`src/rtl/rotation_feeder.sv`:
```
// rotation_feeder: frame sequencer in front of the CORDIC `rotation` pipeline.
// Once per frame it optionally advances the spin angle, streams the vertex table
// (one point per cycle) into the pipeline, and captures the rotated results,
// tagged with their vertex index, at the far end of a latency-matched tag pipe.
// Points in the left half-plane of the angle circle are pre-rotated by 180 deg
// so the pipeline only ever sees angles in -90..90 deg.
//
// Ports:
//   clk, reset          clock; asynchronous active-low reset
//   frame_start         one-cycle frame pulse
//   spin_en, dir        advance angle by +/-STEP on an accepted frame
//   pt_we/pt_waddr/pt_wx/pt_wy   vertex table write port
//   angle, x, y         registered point to `rotation`
//   x_rot, y_rot        result from `rotation`
//   out_valid/out_index/out_x/out_y   captured rotated point
//   busy, done, overrun frame status
module rotation_feeder #(
  parameter int          NPTS    = 16,
  parameter int          LATENCY = 12,
  parameter logic [31:0] STEP    = 32'd11930465,
  localparam int         IW      = $clog2(NPTS)
) (
  input  logic          clk,
  input  logic          reset,
  input  logic          frame_start,
  input  logic          spin_en,
  input  logic          dir,
  input  logic          pt_we,
  input  logic [IW-1:0] pt_waddr,
  input  logic [11:0]   pt_wx,
  input  logic [11:0]   pt_wy,
  output logic [31:0]   angle,
  output logic [11:0]   x,
  output logic [11:0]   y,
  input  logic [11:0]   x_rot,
  input  logic [10:0]   y_rot,
  output logic          out_valid,
  output logic [IW-1:0] out_index,
  output logic [11:0]   out_x,
  output logic [10:0]   out_y,
  output logic          busy,
  output logic          done,
  output logic          overrun
);

  typedef enum logic [1:0] {IDLE, ISSUE, DRAIN} state_e;

  state_e        state_q;
  logic [31:0]   theta_q, theta_d;
  logic [IW-1:0] idx_q;
  logic [31:0]   angle_q, ang_d;
  logic [11:0]   x_q, y_q, x_d, y_d;
  logic          out_valid_q, done_q, overrun_q;
  logic [IW-1:0] out_index_q;
  logic [11:0]   out_x_q;
  logic [10:0]   out_y_q;

  // Tag pipe: entry 0 is loaded together with the issue register, entry
  // LATENCY lines up with the matching x_rot/y_rot.
  logic [LATENCY:0]         vld_pipe;
  logic [LATENCY:0][IW-1:0] idx_pipe;

  // Vertex table, not reset. Combinational read, so a same-cycle write
  // is seen only on the following cycle.
  logic [23:0] mem_q [NPTS];
  logic [11:0] px, py;
  logic        flip;

  always_ff @(posedge clk) begin
    if (pt_we) mem_q[pt_waddr] <= {pt_wx, pt_wy};
  end

  function automatic logic [11:0] neg_sat(input logic [11:0] v);
    return (v == 12'h800) ? 12'h7FF : (~v + 12'd1);
  endfunction

  always_comb begin
    theta_d = theta_q;
    if (state_q == IDLE && frame_start && spin_en)
      theta_d = dir ? (theta_q - STEP) : (theta_q + STEP);
    {px, py} = mem_q[idx_q];
    // Quadrants 01/10 lie outside -90..90 deg: add 180 deg and negate point.
    flip  = theta_q[31] ^ theta_q[30];
    ang_d = flip ? (theta_q + 32'h8000_0000) : theta_q;
    x_d   = flip ? neg_sat(px) : px;
    y_d   = flip ? neg_sat(py) : py;
  end

  always_ff @(posedge clk or negedge reset) begin
    if (!reset) begin
      state_q     <= IDLE;
      theta_q     <= '0;
      idx_q       <= '0;
      angle_q     <= '0;
      x_q         <= '0;
      y_q         <= '0;
      vld_pipe    <= '0;
      idx_pipe    <= '0;
      out_valid_q <= 1'b0;
      out_index_q <= '0;
      out_x_q     <= '0;
      out_y_q     <= '0;
      done_q      <= 1'b0;
      overrun_q   <= 1'b0;
    end else begin
      theta_q   <= theta_d;
      vld_pipe  <= {vld_pipe[LATENCY-1:0], (state_q == ISSUE)};
      idx_pipe  <= {idx_pipe[LATENCY-1:0], idx_q};
      overrun_q <= frame_start && (state_q != IDLE);

      out_valid_q <= vld_pipe[LATENCY];
      done_q      <= vld_pipe[LATENCY] && (idx_pipe[LATENCY] == IW'(NPTS - 1));
      if (vld_pipe[LATENCY]) begin
        out_x_q     <= x_rot;
        out_y_q     <= y_rot;
        out_index_q <= idx_pipe[LATENCY];
      end

      case (state_q)
        IDLE: begin
          if (frame_start) begin
            state_q <= ISSUE;
            idx_q   <= '0;
          end
        end
        ISSUE: begin
          angle_q <= ang_d;
          x_q     <= x_d;
          y_q     <= y_d;
          idx_q   <= idx_q + 1'b1;
          if (idx_q == IW'(NPTS - 1)) state_q <= DRAIN;
        end
        DRAIN: begin
          // Leave one cycle after the last capture so busy covers done.
          if (done_q) state_q <= IDLE;
        end
        default: state_q <= IDLE;
      endcase
    end
  end

  assign angle     = angle_q;
  assign x         = x_q;
  assign y         = y_q;
  assign out_valid = out_valid_q;
  assign out_index = out_index_q;
  assign out_x     = out_x_q;
  assign out_y     = out_y_q;
  assign busy      = (state_q != IDLE);
  assign done      = done_q;
  assign overrun   = overrun_q;

endmodule

```
`config.mk`:
```
export PLATFORM = asap7
export DESIGN_NAME = rotation_feeder
export DESIGN_NICKNAME = d
export VERILOG_FILES = /design/src/rtl/rotation_feeder.sv
export SDC_FILE = /design/constraint.sdc
export NUM_CORES = 1
export LEC_CHECK = 0
export BUFFER_PORTS_ARGS = -buffer_cell BUFx3_ASAP7_75t_R
export CAP_MARGIN = 20
export CORE_ASPECT_RATIO = 1.4
export CORE_MARGIN = 1
export CORE_UTILIZATION = 35
export CORNER = BC
export CTS_CLUSTER_SIZE = 12
export DETAILED_ROUTE_END_ITERATION = 8
export MAX_ROUTING_LAYER = M5
export SLEW_MARGIN = 5
export SYNTH_ARGS = -nofsm -noshare
export SYNTH_HDL_FRONTEND = slang
export SYNTH_SLANG_ARGS = --single-unit
```
`constraint.sdc`:
```
# times in ps, capacitances in fF
create_clock -name clk -period 290 [get_ports clk]
set_input_delay 29 -clock clk [delete_from_list [all_inputs] [get_ports clk]]
set_output_delay 29 -clock clk [all_outputs]
set_load 10 [all_outputs]
```
==> run_results.csv, run 1 <==
group,metric,value,unit
outcome,status,"finished, violations left",
outcome,violations,"setup timing",
die,core-area,1140,um^2
worst_setup_path,end_kind,"flip-flop",
detailed_routing,viasPerCell,6.86,
synth,ys_warn_count,1,
cts,numCtsBuffers,53,
global_route,grt_usage,10.9,%
power,p_total,16.4,mW
power,p_per_area,34700,nW/um^2
timing,postLayoutSetupSlackWorst,-54.7,ps
power,vdd_ir_drop_max,0.0101,V
flow_run,maxCapViolCount,0,
die,die_h,42.0,um
global_route,use_m4,1.52,%
die,fp.dieArea,1290,um^2
min_path,hold_path_class,"input port to flip-flop",
worst_setup_path,worst-setup-path-type,"flip-flop to flip-flop",
global_route,grt_use_m2,20.1,%
finish,drive_above_1_share,31.1,%
placed_design,dp_cells,3733,
cts,cts.sinks,572,
finish,final_cell_mix,"AO21x1 (508), NOR2x1 (398), DFFHQNx1 (384)",
timing,rsz0062_at_grt,"true",
finish,antennaDiodeCount,0,
power,combPwrFrac,50.3,%
detailed_routing,routedWlPerCell,2.25,um
finish,syn_to_final_growth,18.1,%
placed_design,dpl_cell_area,436,um^2
finish,design_area,473,um^2
global_route,grt_busiest_layer,"M2",
power,p_sw,5.90,mW
die,die_w,30.6,um
placed_design,pre_cts_ws,-55.2,ps
timing,fmax,2900,MHz
detailed_routing,dr.first_iter.drc_count,633,
synth,synthArstFlopShare,32.9,%
power,p_int,10.5,mW
timing,final-setup-viol-count,39,
timing,worst_slew_pin_slew,215,ps
power,p_seq_share,31.8,%
detailed_routing,wl,9.06,mm
cts,clk_pin_slew,11,ps
cts,cts-htree-levels,2,
power,power_frac_clock,17.8,%
die,rows,148,
timing,fin_skew,10.6,ps
finish,fin_nets,3694,
cts,clk_latency,81,ps
timing,slew_viol_final,0,
detailed_routing,vias,27600,
global_route,grt_pass1_wl,13.8,mm
cts,cts_root_buffer,"BUFx8",
cts,clock_path_buffers,3,
detailed_routing,antenna_left,0,
placed_design,gp_congestion,0.622,
synth,ys_ff_latch,572,
synth,synth_cells,3067,
synth,synth_top_area_cell,"DFFHQNx1",
synth,synth-main-ff-cell,"DFFHQNx1",
synth,synth_area,401,um^2
worst_setup_path,critPathMaxFanout,30,
timing,final_hold_viol_count,0,
timing,slew_headroom,32.9,%
placed_design,placement.io_buffers,143,
finish,fin_cells,4029,
worst_setup_path,arrival,401,ps
power,p_leak,275,nW
placed_design,dpl.hpwl,5.85,mm
worst_setup_path,cp_slowest_stage_delay,42,ps
global_route,grt_pass1_vias,25100,
synth,synth_cell_types,41,
global_route,use_m3,17.8,%
timing,min_period,345,ps
worst_setup_path,cp-start-kind,"flip-flop",
detailed_routing,first_pass_iters,4,
power,p_sw_share,35.9,%
worst_setup_path,crit_chain,"BUFx6f -> BUFx12f -> BUFx6f -> OA211x2 -> OA21x2 -> AO21x1 -> AO21x1 -> OR2x2 -> OR4x1 -> OA21x2 -> AOI22x1",
die,io_pins,144,
timing,finalCritPeriodShare,119,%
global_route,grt_max_degree,52,
die,initial_utilization,35.1,%
timing,hold_slack,8.19,ps
cts,cts_tree,"built",
global_route,grt_remaining_overflow,0,
synth,yosys-top-cells-area,"DFFHQNx1 (28%), DFFASRHQNx1 (18%), AO21x1 (11%)",
worst_setup_path,cp_data_required_time,346,ps
finish,layout_commonest_cell,"AO21x1",
synth,ys_seq_area_share,45.7,%
synth,yosysTopAreaCellShare,27.9,%
worst_setup_path,critPathSlowestCell,"OA211x2",
synth,syn_area_per_cell,0.131,um^2
detailed_routing,route.detailed.drc,0,
==> cells in the mapped netlist, drive strengths merged (71+ instances only) <==
cell       instances
AO21             511
NOR2             398
DFFHQN           384
INV              347
BUF              250
NAND2            196
DFFASRHQN        188
OA211            176
AND2              98
OA21              95
OR3               94
AND3              71
==> area by class of cell <==
type                       instances  area (um^2)
fill                            5540          668
multi-input combinational       1899          184
sequential                       572          183
clock inverter                     3        0.773
timing repair buffer             575         52.7
clock buffer                      74         18.1
inverter                         347         15.3
tie                              188         8.22
tap                              371         10.8
==> flip-flops by register name, summed over array words and instances, names as in the netlist, 4 cells and up <==
signal     count
mem_q        384
idx_pipe      52
angle         31
out_index      4
y             12
idx_q          4
out_y         11
out_x         12
vld_pipe      13
theta_q       32
x             12
==> power groups by stage <==
stage                     Sequential, mW  Clock (mW)  Combinational (mW)
after CTS                           5.23        2.97                8.19
after global routing                5.28        3.07                8.60
after floorplan                     5.17           0                6.53
final                               5.23        2.92                8.26
after global placement              5.30           0                7.87
after detailed placement            5.30           0                7.90
==> layer usage <==
metal  vias to the layer above  wire length (um)
M1                       11000                 -
M2                       15500              3730
M3                        1008              4540
M4                         118               648
M5                           0               147
M6                           0                 0
M7                           -                 0
==> cell families (layout without fill, tap and decap cells) <==
logic type	Yosys count	after routing	synth area share [%]
AOI/OAI and AO/OA	886	888	22.3
other	1	188	0.0109
and+or+nand+nor	947	947	21.0
DFF	572	572	45.7
adders and majority gates	1	1	0.0509
buffers and inverters	597	999	8.44
xor gates and xnor gates	63	63	2.52
==> critical path: cells and delay by family, from the launching register on <==
kind	cells	cell delay (ps)
and+or+nand+nor	2	53
AOI/OAI and AO/OA	6	139
buffers and inverters	3	62
DFF	1	41
==> path summary, 6_finish.rpt <==
path	depth (start not counted)	slack (ps)	startpoint	to
setup reg to reg	11	-55	idx_q[0]	x[2]
hold / removal	6	8	y_rot[6]	out_y[6]
hold reg to reg	1	25	idx_pipe[13]	idx_pipe[17]
max in group asynchronous	5	194	reset	y[9]
min in group asynchronous	5	11	reset	angle[29]
setup / recovery	11	-55	idx_q[0]	x[2]
==> what timing repair did <==
item / 4_1_cts / 5_1_grt
endpoints found under the setup margin: 39 / 42
setup buffers: 12 / 6
cloned: 4 / 1
hold endpoints to repair: 477 / 0
gates resized for setup: 16 / 12
pin swaps: 27 / 32
hold buffers: 197 / 0
==> metrics by stage <==
step | util [%] | setup TNS, ps
finish | 41.5 | -1302
global route | 41.5 | -1513
detailed placement | 38.2 | -1422
global placement | 38.2 | -1390
CTS | 41.4 | -1088
floorplan | - | -662
Note: power is estimated with default switching activity, not from simulation.
==> run 2, diff against run 1 <==
--- a/config.mk
+++ b/config.mk
@@ -14,6 +14,7 @@
 export CTS_CLUSTER_SIZE = 12
 export DETAILED_ROUTE_END_ITERATION = 8
 export MAX_ROUTING_LAYER = M5
+export RECOVER_POWER = 50
 export SLEW_MARGIN = 5
 export SYNTH_ARGS = -nofsm -noshare
 export SYNTH_HDL_FRONTEND = slang
==> run 2 against run 1 <==
Effect of this change: the flow still finishes with violations (setup timing); combinational power about the same; sequential power about the same; setup slack improved by 0.40 ps.
==> run_results.csv, run 2 (synthesis gave the netlist of run 1 again) <==
group,metric,value,unit
outcome,status,"finished, violations left",
outcome,violations,"setup timing",
placed_design,gp_congestion,0.622,
worst_setup_path,reg2reg_depth,11,
die,initial_utilization,35.1,%
timing,fmax,2900,MHz
finish,layout_commonest_cell,"AO21x1",
placed_design,dp_cells,3733,
die,io_pins,144,
min_path,hold_path_class,"input port to flip-flop",
global_route,grt_pass1_vias,25100,
finish,drive_above_1_share,31.1,%
flow_run,maxCapViolCount,0,
timing,finalCritPeriodShare,119,%
timing,slew_viol_final,0,
detailed_routing,first_pass_iters,4,
timing,final_hold_viol_count,0,
placed_design,dpl.hpwl,5.85,mm
finish,fin_nets,3694,
power,p_leak,273,nW
timing,final-setup-viol-count,39,
die,fp.dieArea,1290,um^2
detailed_routing,routedWlPerCell,2.25,um
die,die_w,30.6,um
global_route,grt_pass1_wl,13.8,mm
power,vdd_ir_drop_max,0.0101,V
finish,largest_registers,"mem_q x384, idx_pipe x52, theta_q x32",
global_route,grt_usage,10.9,%
detailed_routing,viasPerCell,6.85,
timing,postLayoutSetupSlackWorst,-54.3,ps
finish,design_area,472,um^2
cts,cts.sinks,572,
cts,clk_pin_slew,11,ps
timing,worst_slew_pin_slew,221,ps
worst_setup_path,end_kind,"flip-flop",
finish,final_cell_mix,"AO21x1 (508), NOR2x1 (398), DFFHQNx1 (384)",
die,core-area,1140,um^2
worst_setup_path,critPathMaxFanout,30,
finish,largest_register_ffs,384,
cts,cts_root_buffer,"BUFx8",
global_route,grt_remaining_overflow,0,
detailed_routing,route.detailed.drc,0,
detailed_routing,dr.first_iter.drc_count,592,
detailed_routing,vias,27600,
cts,numCtsBuffers,53,
die,die_h,42.0,um
cts,clock_path_buffers,3,
timing,rsz0062_at_grt,"true",
worst_setup_path,cp-start-kind,"flip-flop",
worst_setup_path,cp_data_required_time,347,ps
finish,fin_util,41.4,%
min_path,min_from,"y_rot[6]",
worst_setup_path,arrival,401,ps
worst_setup_path,r2r-end,"x[2]",
min_path,min_to,"out_y[6]",
timing,slew_headroom,31.0,%
worst_setup_path,worst-setup-path-type,"flip-flop to flip-flop",
worst_setup_path,timing.rr.start,"idx_q[0]",
min_path,hold_depth,6,
timing,fin_skew,11.2,ps
global_route,grt_max_degree,52,
finish,fin_cells,4029,
placed_design,placement.io_buffers,143,
cts,clk_latency,81,ps
die,rows,148,
finish,antennaDiodeCount,0,
cts,cts-htree-levels,2,
finish,syn_to_final_growth,17.9,%
timing,min_period,344,ps
power,p_per_area,34700,nW/um^2
placed_design,dpl_cell_area,436,um^2
cts,cts_tree,"built",
detailed_routing,antenna_left,0,
worst_setup_path,rrSetupSlack,-54,ps
finish,top_register,"mem_q",
detailed_routing,wl,9.05,mm
timing,setup_tns,-1294,ps
run 2: cell count changes in the layout (fill, tap and decap cells not counted):
cell | before | now
BUFx2 | 218 | 240
BUFx6f | 51 | 40
BUFx3 | 310 | 300
BUFx4 | 2 | 1
run 2: timing repair:
action	in CTS	in global routing
setup buffers	12	6
endpoints found under the setup margin	39	42
cloned	4	1
pin swaps	27	32
hold buffers	197	0
endpoints found under the hold margin	477	0
resized for setup	16	12
run 2: through the flow:
step	hold slack, ps	setup WS (ps)	power, mW
after floorplan	12.1	-29.4	11.7
after global routing	1.71	-59.5	16.9
after global placement	31.0	-52.7	13.2
after detailed placement	31.3	-55.2	13.2
after CTS	0.0325	-44.5	16.4
final	8.24	-54.3	16.4
run 2: worst max path at each step:
stage / startpoint / endpoint / slack [ps] / depth (start not counted)
floorplan: idx_q[0] / x[10] / -29 / 12
CTS: idx_q[0] / y[5] / -44 / 11
detailed placement: idx_q[0] / y[2] / -55 / 12
finish: idx_q[0] / x[2] / -54 / 11
global route: idx_q[0] / x[2] / -59 / 12
global placement: idx_q[0] / y[1] / -53 / 12
run 2: metal layers:
layer | track usage (%) | wire length (um) | vias up
M7 | - | 0 | -
M6 | - | 0 | 0
M5 | 1.25 | 146 | 0
M4 | 1.52 | 638 | 114
M3 | 17.8 | 4530 | 997
M2 | 20.1 | 3740 | 15500
M1 | - | - | 11000
run 2: area by class of cell:
class / count / area, um^2
fill: 5550 / 669
multi-input combinational: 1899 / 184
sequential: 572 / 183
timing repair buffer: 575 / 51.7
clock buffer: 74 / 18.1
inverter: 347 / 15.3
tap: 371 / 10.8
tie: 188 / 8.22
clock inverter: 3 / 0.773
run 2: worst max-delay path, cell delays in order, from the launching register on:
cell and delay [ps]:
DFFASRHQNx1 41, BUFx6f 19, BUFx12f 18, BUFx6f 25, OA211x2 42, OA21x2 17
AO21x1 15, AO21x1 20, OR2x2 21, OR4x1 32, OA21x2 30, AOI22x1 14
run 2: power breakdown:
part	switching, mW	internal (mW)	total [mW]	leakage (nW)
logic	4.02	4.24	8.26	174
clock network	1.19	1.74	2.93	18.1
registers	0.695	4.53	5.23	81.0
